--- config.mk ---
export PLATFORM = ihp-sg13g2
export DESIGN_NAME = ad9364_dac_scheduler
export DESIGN_NICKNAME = d
export VERILOG_FILES = /design/src/rtl/ad9364_dac_pkg.sv /design/src/rtl/ad9364_dac_pattern_gen.sv /design/src/rtl/ad9364_dac_scheduler.sv
export SDC_FILE = /design/constraint.sdc
export NUM_CORES = 1
export LEC_CHECK = 0
export ABC_CLOCK_PERIOD_IN_PS = 2100
export BUFFER_PORTS_ARGS = -buffer_cell sg13g2_buf_2
export CELL_PAD_IN_SITES_DETAIL_PLACEMENT = 1
export CELL_PAD_IN_SITES_GLOBAL_PLACEMENT = 2
export CORE_UTILIZATION = 32
export CTS_CLUSTER_DIAMETER = 80
export DETAILED_ROUTE_END_ITERATION = 8
export HOLD_SLACK_MARGIN = 0.08
export PLACE_DENSITY = 0.89
export SYNTH_ARGS = -nofsm -noshare
export SYNTH_HDL_FRONTEND = slang
export SYNTH_SLANG_ARGS = --single-unit
--- constraint.sdc ---
create_clock -name clk -period 2.1 [get_ports clk]
set_input_delay 0.21 -clock clk [delete_from_list [all_inputs] [get_ports clk]]
set_output_delay 0.21 -clock clk [all_outputs]
set_load 0.01 [all_outputs]
--- src/rtl/ad9364_dac_pkg.sv ---
// Shared encodings and pattern constants for the AD9364 transmit scheduler.
package ad9364_dac_pkg;

    localparam int DW_DEFAULT = 12;

    typedef enum logic [1:0] {
        SRC_ZERO = 2'b00,
        SRC_S0   = 2'b01,
        SRC_S1   = 2'b10,
        SRC_PAT  = 2'b11
    } src_sel_e;

    typedef enum logic [1:0] {
        PAT_E0 = 2'd0,
        PAT_E1 = 2'd1,
        PAT_E2 = 2'd2
    } pat_idx_e;

    // Pattern entries as 12-bit two's complement I/Q codes.
    localparam logic [11:0] PAT0_I = 12'o3777;
    localparam logic [11:0] PAT0_Q = 12'o3737;
    localparam logic [11:0] PAT1_I = 12'o0000;
    localparam logic [11:0] PAT1_Q = 12'o1737;
    localparam logic [11:0] PAT2_I = 12'o4000;
    localparam logic [11:0] PAT2_Q = 12'o0000;

endpackage

--- src/rtl/ad9364_dac_pattern_gen.sv ---
// Three-entry I/Q test pattern source; only instantiated when AD9364_DAC_PATTERN_EN is defined.
module ad9364_dac_pattern_gen
    import ad9364_dac_pkg::*;
#(
    parameter int DW = DW_DEFAULT
) (
    input  logic          clk,
    input  logic          rst,
    input  logic          restart,
    input  logic          advance,
    input  logic          r1_mode,
    output logic [DW-1:0] pat_i1,
    output logic [DW-1:0] pat_q1,
    output logic [DW-1:0] pat_i2,
    output logic [DW-1:0] pat_q2
);

    pat_idx_e    idx_q;
    pat_idx_e    idx_d;
    pat_idx_e    cur;
    logic [11:0] i_raw;
    logic [11:0] q_raw;

    always_comb begin
        // A restart presents entry 0 in the same cycle it is requested.
        cur   = restart ? PAT_E0 : idx_q;
        idx_d = idx_q;
        if (advance) begin
            case (cur)
                PAT_E0:  idx_d = PAT_E1;
                PAT_E1:  idx_d = PAT_E2;
                default: idx_d = PAT_E0;
            endcase
        end else if (restart) begin
            idx_d = PAT_E0;
        end

        case (cur)
            PAT_E0: begin
                i_raw = PAT0_I;
                q_raw = PAT0_Q;
            end
            PAT_E1: begin
                i_raw = PAT1_I;
                q_raw = PAT1_Q;
            end
            default: begin
                i_raw = PAT2_I;
                q_raw = PAT2_Q;
            end
        endcase

        pat_i1 = DW'($signed(i_raw));
        pat_q1 = DW'($signed(q_raw));
        pat_i2 = r1_mode ? '0 : pat_i1;
        pat_q2 = r1_mode ? '0 : pat_q1;
    end

    always_ff @(posedge clk) begin
        if (rst) begin
            idx_q <= PAT_E0;
        end else begin
            idx_q <= idx_d;
        end
    end

endmodule

--- src/rtl/ad9364_dac_scheduler.sv ---
// AD9364 transmit slot scheduler: dac_valid cadence, source arbitration and underflow counting.
// Optional pattern source compiled in with AD9364_DAC_PATTERN_EN.
module ad9364_dac_scheduler
    import ad9364_dac_pkg::*;
#(
    parameter int DW   = DW_DEFAULT,
    parameter int UF_W = 16
) (
    input  logic            clk,
    input  logic            rst,
    input  logic            dac_enable,
    input  logic            dac_r1_mode,
    input  logic [1:0]      src_sel,
    input  logic            s0_valid,
    input  logic [4*DW-1:0] s0_data,
    output logic            s0_ready,
    input  logic            s1_valid,
    input  logic [4*DW-1:0] s1_data,
    output logic            s1_ready,
    input  logic            underflow_clr,
    output logic            dac_valid,
    output logic [DW-1:0]   dac_data_i1,
    output logic [DW-1:0]   dac_data_q1,
    output logic [DW-1:0]   dac_data_i2,
    output logic [DW-1:0]   dac_data_q2,
    output logic [1:0]      src_active,
    output logic [UF_W-1:0] underflow_cnt
);

    logic [1:0]      cnt_q, cnt_d;
    logic            r1_q, r1_d;
    logic [1:0]      src_q, src_d;
    logic            valid_q, valid_d;
    logic [4*DW-1:0] data_q, data_d;
    logic [UF_W-1:0] uf_q, uf_d;

    logic            slot;
    logic            underflow;
    logic [1:0]      wrap_at;
    logic [4*DW-1:0] sel_lanes;
    logic [4*DW-1:0] pat_lanes;

`ifdef AD9364_DAC_PATTERN_EN
    logic [DW-1:0] pat_i1, pat_q1, pat_i2, pat_q2;

    ad9364_dac_pattern_gen #(
        .DW (DW)
    ) u_pattern_gen (
        .clk     (clk),
        .rst     (rst),
        .restart (src_q != SRC_PAT),
        .advance (slot && (src_sel == SRC_PAT)),
        .r1_mode (dac_r1_mode),
        .pat_i1  (pat_i1),
        .pat_q1  (pat_q1),
        .pat_i2  (pat_i2),
        .pat_q2  (pat_q2)
    );

    assign pat_lanes = {pat_i1, pat_q1, pat_i2, pat_q2};
`else
    assign pat_lanes = '0;
`endif

    always_comb begin
        slot     = !rst && dac_enable && (cnt_q == 2'd0);
        s0_ready = slot && (src_sel == SRC_S0);
        s1_ready = slot && (src_sel == SRC_S1);

        // Mode is only re-sampled at a slot so the running period always completes.
        r1_d    = slot ? dac_r1_mode : r1_q;
        wrap_at = r1_d ? 2'd1 : 2'd3;
        if (!dac_enable) begin
            cnt_d = 2'd0;
        end else if (cnt_q == wrap_at) begin
            cnt_d = 2'd0;
        end else begin
            cnt_d = cnt_q + 2'd1;
        end

        src_d     = slot ? src_sel : src_q;
        underflow = (s0_ready && !s0_valid) || (s1_ready && !s1_valid);

        case (src_sel)
            SRC_S0:  sel_lanes = s0_valid ? s0_data : '0;
            SRC_S1:  sel_lanes = s1_valid ? s1_data : '0;
            SRC_PAT: sel_lanes = pat_lanes;
            default: sel_lanes = '0;
        endcase
        if (dac_r1_mode) begin
            sel_lanes[2*DW-1:0] = '0;
        end

        data_d  = slot ? sel_lanes : data_q;
        valid_d = slot;

        if (underflow_clr) begin
            uf_d = underflow ? UF_W'(1) : '0;
        end else if (underflow && (uf_q != {UF_W{1'b1}})) begin
            uf_d = uf_q + UF_W'(1);
        end else begin
            uf_d = uf_q;
        end
    end

    always_ff @(posedge clk) begin
        if (rst) begin
            cnt_q   <= 2'd0;
            r1_q    <= 1'b1;
            src_q   <= SRC_ZERO;
            valid_q <= 1'b0;
            data_q  <= '0;
            uf_q    <= '0;
        end else begin
            cnt_q   <= cnt_d;
            r1_q    <= r1_d;
            src_q   <= src_d;
            valid_q <= valid_d;
            data_q  <= data_d;
            uf_q    <= uf_d;
        end
    end

    assign dac_valid     = valid_q;
    assign dac_data_i1   = data_q[4*DW-1:3*DW];
    assign dac_data_q1   = data_q[3*DW-1:2*DW];
    assign dac_data_i2   = data_q[2*DW-1:DW];
    assign dac_data_q2   = data_q[DW-1:0];
    assign src_active    = src_q;
    assign underflow_cnt = uf_q;

endmodule

==> results.md, run 1 <==
* Cell variety after synth at 26
* R2R setup slack at 630 ps
* WP data arrival at 1650 ps
* Synth top area cells: dfrbpq_1 (55%), a22oi_1 (8.5%), a21oi_1 (4.9%)
* Clock Latency Late Sink at 290 ps
* Gpl congestion at 0.582
* Core footprint at 18900 um^2
* N_diodes at 0
* Cell taking the most area after synthesis: dfrbpq_1
* Maximum resistive drop on vdd at 7.50 mV
* Max frequency at 679 MHz
* Clk slew on worst S/H paths at 30 ps
* Power density over the cells at 401 nW/um^2
* Worst-path fanout max at 7
* # hold bufs at CTS at 0
* DIE AREA at 30600 um^2
* Reg-to-reg startpoint: underflow_cnt[0]$_SDFFE_PP0P_
* CP Data Required Time at 2280 ps
* 1st-iter DRT viols at 121
* Post CTS Setup Buffer Count at 0
* Fin. Hold Viols at 0
* Most used DFF post-synth: dfrbpq_1
* Slowest CP cell: nor4_2
* Clock sink total at 70
* Finish-stage setup viols at 0
* Seq/Total Area, Yosys at 54.8%
* Initial cell density of the core at 33.0%
* Die height at 175 um
* RSZ-0062 raised after global routing: false
* Cell Area, Placed at 8390 um^2
* Nets@finish at 752
* Yosys reg bits at 70
* Clk buf depth at 2
* Synth-to-layout area growth at 47.0%
* Hold Path Class: in2reg
* Hold Path Stages at 3
* Max cap viols at 0
* CP cell instances: nand4_1, or2_2, nor4_2, nand3_1, mux2_1
* Violated checks: fanout limit
* Global-route wire length before repair at 27.3 mm
* Drt pass-1 iters at 4
* Syn_area_per_cell at 16.6 um^2
* RR Endpoint: underflow_cnt[11]$_SDFFE_PP0P_
* Root Driver: buf_8
* DRT Wirelength at 18.1 mm
* Cells on worst reg2reg path at 5
* Clock Skew at 8.15 ps
* Detailed placement HPWL at 15.0 mm
* Via count at 3554
* Crit. End Element: register
* Ports at 174
* Min Tclk post-route at 1470 ps
* Routed len/inst at 27.7 um
* # DRC at 0
* Worst min-delay path endpoint: src_active[1]$_SDFFE_PP0P_
* Tcrit/Tclk final at 70.2%
* Number of global-route vias before repair at 3909
* Setup tns final at 0 ps
* Synth warn at 1
* Remaining global-route overflow at 0
* CP Class: reg2reg
* Initial antenna violation count at 0
* # Taps at 0
* H-tree levels at 4
* Final ANT Viol Nets at 0
* Top-area cell type share of the netlist area at 54.8%
* IO Port Bufs at 173
* Largest net degree at the start of global routing at 17
* Total Power at 3690 uW
* Post-CTS Resized at 0
* Leak Pwr at 0.603 uW
* CTS tree: done
* Mapped Cells at 377
* Status: complete, but fails checks
* Crit path launch type: register
* Mapped Area at 6250 um^2
* Setup ws final at 626 ps
* Slew @ Worst Pin at 358 ps
* Max-slew headroom at 85.7%
* Share of cells above drive strength 1 at 30.1%
* Gr usage total at 8.01%
* Rows at 36
* FILL cells at 1330
* Slew Viols, Final at 0
* Final std cell area, no fill at 9190 um^2
* DP Worst Slack at 520 ps
* Hold_sp: src_sel[1]
* CP max stage delay at 320 ps
* Via/cell ratio at 5.43
* TritonCTS buffer count at 17
* Max-fanout violation count at 1
* Final core occ at 48.5%
* Die W at 175 um
-- cell type report --
class	count	area, um^2	share of cell area (%)
Sequential cell	70	3430	37.3
Timing Repair Buffer	213	1860	20.3
Clock buffer	17	749	8.15
Tie cell	70	508	5.53
Clock inverter	10	54.4	0.592
Multi-Input combinational cell	267	2540	27.7
Inverter	8	45.4	0.493
-- synth_stat cells (8+ instances only) --
master,n
a22oi_1,49
nand2_1,35
dfrbpq_1,70
nand2b_1,30
buf_1,29
o21ai_1,25
xnor2_1,8
nand3_1,30
nor2_1,17
a21oi_1,34
nor4_1,10
-- kinds of logic (layout without fill, tap and decap cells) --
| logic type | after synthesis | count (layout) | share of synthesized area (%) |
|---|---|---|---|
| buf+inv | 39 | 248 | 4.38 |
| simple gates | 149 | 149 | 21.2 |
| xor+xnor | 8 | 8 | 1.86 |
| mux | 2 | 2 | 0.580 |
| other cells | 1 | 70 | 0.116 |
| compound gates | 108 | 108 | 17.1 |
| flops | 70 | 70 | 54.8 |
-- flip-flops by register name (all words and copies together), names as in the netlist --
signal	cells
data_q	48
cnt_q	2
dac_valid	1
underflow_cnt	16
r1_q	1
src_active	2
-- layout by cell type (no fill, tap or decap), types with 7 or more instances in the layout --
master    count
buf_2       175
nor4_1       10
nand2b_1     30
buf_16       16
o21ai_1      25
a22oi_1      49
a21oi_1      34
nand2_1      35
nand3_1      30
dfrbpq_1     70
inv_1        17
and2_1        7
buf_1        38
xnor2_1       8
tiehi        70
nor2_1       17
-- metrics by stage --
stage	hold WS (ps)	instances
3_3_place_gp	256	628
6_report	110	655
4_1_cts	89.5	655
3_5_place_dp	263	628
2_1_floorplan	243	446
5_1_grt	83.3	655
-- power breakdown --
part	internal [uW]	total (uW)	switching, uW
registers	1830	1840	8.37
clock network	1150	1630	482
logic	95.9	214	118
-- critical path, delay by kind of cell, from the launching register on --
kind             cells  cell delay (ps)
and+or+nand+nor      4              950
DFF                  1              260
muxes                1              150
-- how the worst max path moves through the flow --
stage / cells past startpoint / slack [ps] / from / to
floorplan: 5 / 860 / underflow_cnt[1]$_SDFFE_PP0P_ / underflow_cnt[11]$_SDFFE_PP0P_
global placement: 9 / 590 / rst / data_q[45]$_SDFFE_PP0P_
detailed placement: 9 / 520 / rst / data_q[38]$_SDFFE_PP0P_
CTS: 5 / 640 / underflow_cnt[0]$_SDFFE_PP0P_ / underflow_cnt[11]$_SDFFE_PP0P_
global route: 5 / 510 / underflow_cnt[0]$_SDFFE_PP0P_ / underflow_cnt[11]$_SDFFE_PP0P_
finish: 5 / 630 / underflow_cnt[0]$_SDFFE_PP0P_ / underflow_cnt[11]$_SDFFE_PP0P_
-- layer usage --
| layer | wire [um] | global-route usage, % | vias up |
|---|---|---|---|
| Metal3 | 7350 | 11.8 | 49 |
| Metal2 | 10500 | 21.4 | 1619 |
| Metal1 | - | - | 1886 |
| Metal4 | 249 | 0 | 0 |
| Metal5 | 0 | 0 | - |
Note: power is estimated with default switching activity, not from simulation.
==> inputs of run 2 (changes only) <==
- ABC_CLOCK_PERIOD_IN_PS: 2100 -> 1470
- CORE_UTILIZATION: 32 -> 29
- PLACE_DENSITY: 0.89 -> 0.81
- clock period: 2.1 -> 1.47 ns (I/O delays scaled with it)
==> run 2 against run 1 <==
Compared with the run above:
- the flow still finishes with violations (fanout limit)
- combinational power up 70%
- die area grew 8.2%
- final cell count grew 7.0%
- power up 44%
- sequential share of layout area is 2.4 points lower
- clock skew shrank 5.4 ps
- register-to-register slack lost 500 ps
- largest cell class unchanged
==> results.md, run 2 (same netlist as run 1, synthesis figures left out) <==
* Maximum resistive drop on vdd at 15.0 mV (was 7.50 mV)
* Reg-to-reg startpoint: underflow_cnt[2]$_SDFFE_PP0P_ (was underflow_cnt[0]$_SDFFE_PP0P_)
* Cells on worst reg2reg path at 5 (unchanged)
* Finish-stage setup viols at 0 (unchanged)
* Largest net degree at the start of global routing at 17 (unchanged)
* Die height at 182 um (was 175 um)
* CP Class: in2reg (was reg2reg)
* Initial cell density of the core at 29.7% (was 33.0%)
* RR Endpoint: underflow_cnt[13]$_SDFFE_PP0P_ (was underflow_cnt[11]$_SDFFE_PP0P_)
* Clock Latency Late Sink at 290 ps (about the same)
* RSZ-0062 raised after global routing: true (was false)
* # DRC at 0 (unchanged)
* Most frequent cells in the layout: buf_2 (179), dfrbpq_1 (70), tiehi (70), a22oi_1 (49), buf_1 (49) (was buf_2 (175), dfrbpq_1 (70), tiehi (70), a22oi_1 (49), buf_1 (38))
* Max cap viols at 0 (unchanged)
* CP Data Required Time at 1620 ps (was 2280 ps)
* CTS tree: done (unchanged)
* Max-fanout violation count at 1 (unchanged)
* WP data arrival at 1500 ps (was 1650 ps)
* Crit. End Element: register (unchanged)
* Via count at 3715 (was 3554)
* Most common cell after layout, fill and taps aside: buf_2 (unchanged)
* DP Worst Slack at 112 ps (was 520 ps)
* Slew @ Worst Pin at 343 ps (was 358 ps)
* Min Tclk post-route at 1350 ps
* Worst-path fanout max at 8 (was 7)
* DR WL Metal4 at 266 um (was 249 um)
* Leak Pwr at 0.701 uW (was 0.603 uW)
* Initial antenna violation count at 0 (unchanged)
* Total Power at 5320 uW (was 3690 uW)
* Remaining global-route overflow at 0 (unchanged)
* Worst min-delay path endpoint: data_q[25]$_SDFFE_PP0P_ (was src_active[1]$_SDFFE_PP0P_)
* Gr usage total at 7.72% (was 8.01%)
* Setup tns final at 0 ps (unchanged)
* Max frequency at 743 MHz
* Wire length on Metal3 at 7.84 mm (was 7.35 mm)
* Fin. Hold Viols at 0 (unchanged)
* Setup ws final at 125 ps (was 626 ps)
* IO Port Bufs at 173 (unchanged)
* Tcrit/Tclk final at 91.5%
* Drt pass-1 iters at 4 (unchanged)
* Hold Path Class: in2reg (unchanged)
* Root Driver: buf_8 (unchanged)
* Number of global-route vias before repair at 4039 (was 3909)
* Clock Skew at 2.79 ps (was 8.15 ps)
* # Taps at 0 (unchanged)
* Number of flip-flops under the largest register name at 48 (unchanged)
* Nets@finish at 798 (was 752)
* Detailed placement HPWL at 15.2 mm (was 15.0 mm)
* Hold Path Stages at 3 (unchanged)
* Max-slew headroom at 86.3% (was 85.7%)
* Via/cell ratio at 5.30 (was 5.43)
* Final core occ at 46.7% (was 48.5%)
* DRT Wirelength at 18.8 mm (was 18.1 mm)
* 1st-iter DRT viols at 131 (was 121)
* Die W at 182 um (was 175 um)
* H-tree levels at 4 (unchanged)
* Share of cells above drive strength 1 at 28.8% (was 30.1%)
* Power density over the cells at 541 nW/um^2 (was 401 nW/um^2)
* Gpl congestion at 0.574 (was 0.582)
* Core footprint at 21000 um^2 (was 18900 um^2)
* Synth-to-layout area growth at 57.1% (was 47.0%)
* Metal2 WL at 10.7 mm (was 10.5 mm)
* TritonCTS buffer count at 17 (unchanged)
* Violated checks: fanout limit (unchanged)
* N_diodes at 0 (unchanged)
* WHS at 75.3 ps (was 110 ps)
* Status: complete, but fails checks (unchanged)
* Global-route wire length before repair at 28.6 mm (was 27.3 mm)
* Clock sink total at 70 (unchanged)
* Clk buf depth at 2 (unchanged)
* Rows at 38 (was 36)
* Clk slew on worst S/H paths at 30 ps (about the same)
* R2R setup slack at 130 ps (was 630 ps)
* Crit path launch type: primary input (was register)
* Routed len/inst at 26.9 um (was 27.7 um)
* Ports at 174 (unchanged)
* DIE AREA at 33100 um^2 (was 30600 um^2)
* Final ANT Viol Nets at 0 (unchanged)
* Top reg by flops: data_q (unchanged)
* Hold_sp: s1_data[25] (was src_sel[1])
* Slew Viols, Final at 0 (unchanged)
[run 2: where the power goes]
group / total (uW) / internal [uW] / switching [uW]
sequential: 2630 / 2620 / 10.5
combinational: 364 / 186 / 178
clock: 2320 / 1650 / 676
total: 5320 / 4450 / 865
[run 2: worst max-delay path, cell delays in order]
cell           delay (ps)
dlygate4sd3_1         340
buf_2                  80
nor2b_1               150
and2_1                270
buf_8                 150
buf_2                 120
a22oi_1               100
o21ai_1               130
[run 2: cell type report]
class                   instances  area, um^2
clock inverters                10        54.4
fillers                      1492       11200
multi-input cells             267        2540
inverters                       8        45.4
flip-flops and latches         70        3430
tie cells                      70         508
repair buffers                259        2490
clock buffers                  17         749
[run 2: through the flow]
stage	area, um^2	cells
after floorplan	6760	446
after global placement	8530	644
after detailed placement	8530	644
after CTS	9820	701
after global routing	9820	701
final	9820	701
[run 2: metal layers]
layer / part of all wire [%] / up-vias / track usage (%)
Metal5: 0 / - / 0
Metal4: 1.4 / 0 / 0
Metal3: 42 / 38 / 11.3
Metal2: 57 / 1696 / 20.6
Metal1: - / 1981 / -
[run 2: worst max-delay path by stage]
stage                                        start  slack (ps)                              to
floorplan            underflow_cnt[1]$_SDFFE_PP0P_         230  underflow_cnt[11]$_SDFFE_PP0P_
global placement    underflow_cnt[10]$_SDFFE_PP0P_         160  underflow_cnt[13]$_SDFFE_PP0P_
detailed placement   underflow_cnt[9]$_SDFFE_PP0P_         110  underflow_cnt[13]$_SDFFE_PP0P_
CTS                  underflow_cnt[9]$_SDFFE_PP0P_         100  underflow_cnt[13]$_SDFFE_PP0P_
global route         underflow_cnt[9]$_SDFFE_PP0P_          -3  underflow_cnt[13]$_SDFFE_PP0P_
finish                                  src_sel[1]         120         data_q[34]$_SDFFE_PP0P_
[run 2: timing repair]
| action | CTS | global route |
|---|---|---|
| resized for setup | 0 | 1 |
| endpoints found under the setup margin | 0 | 3 |
| endpoints found under the hold margin | 21 | 0 |
| setup buffers | 0 | 0 |
| hold buffers | 30 | 0 |
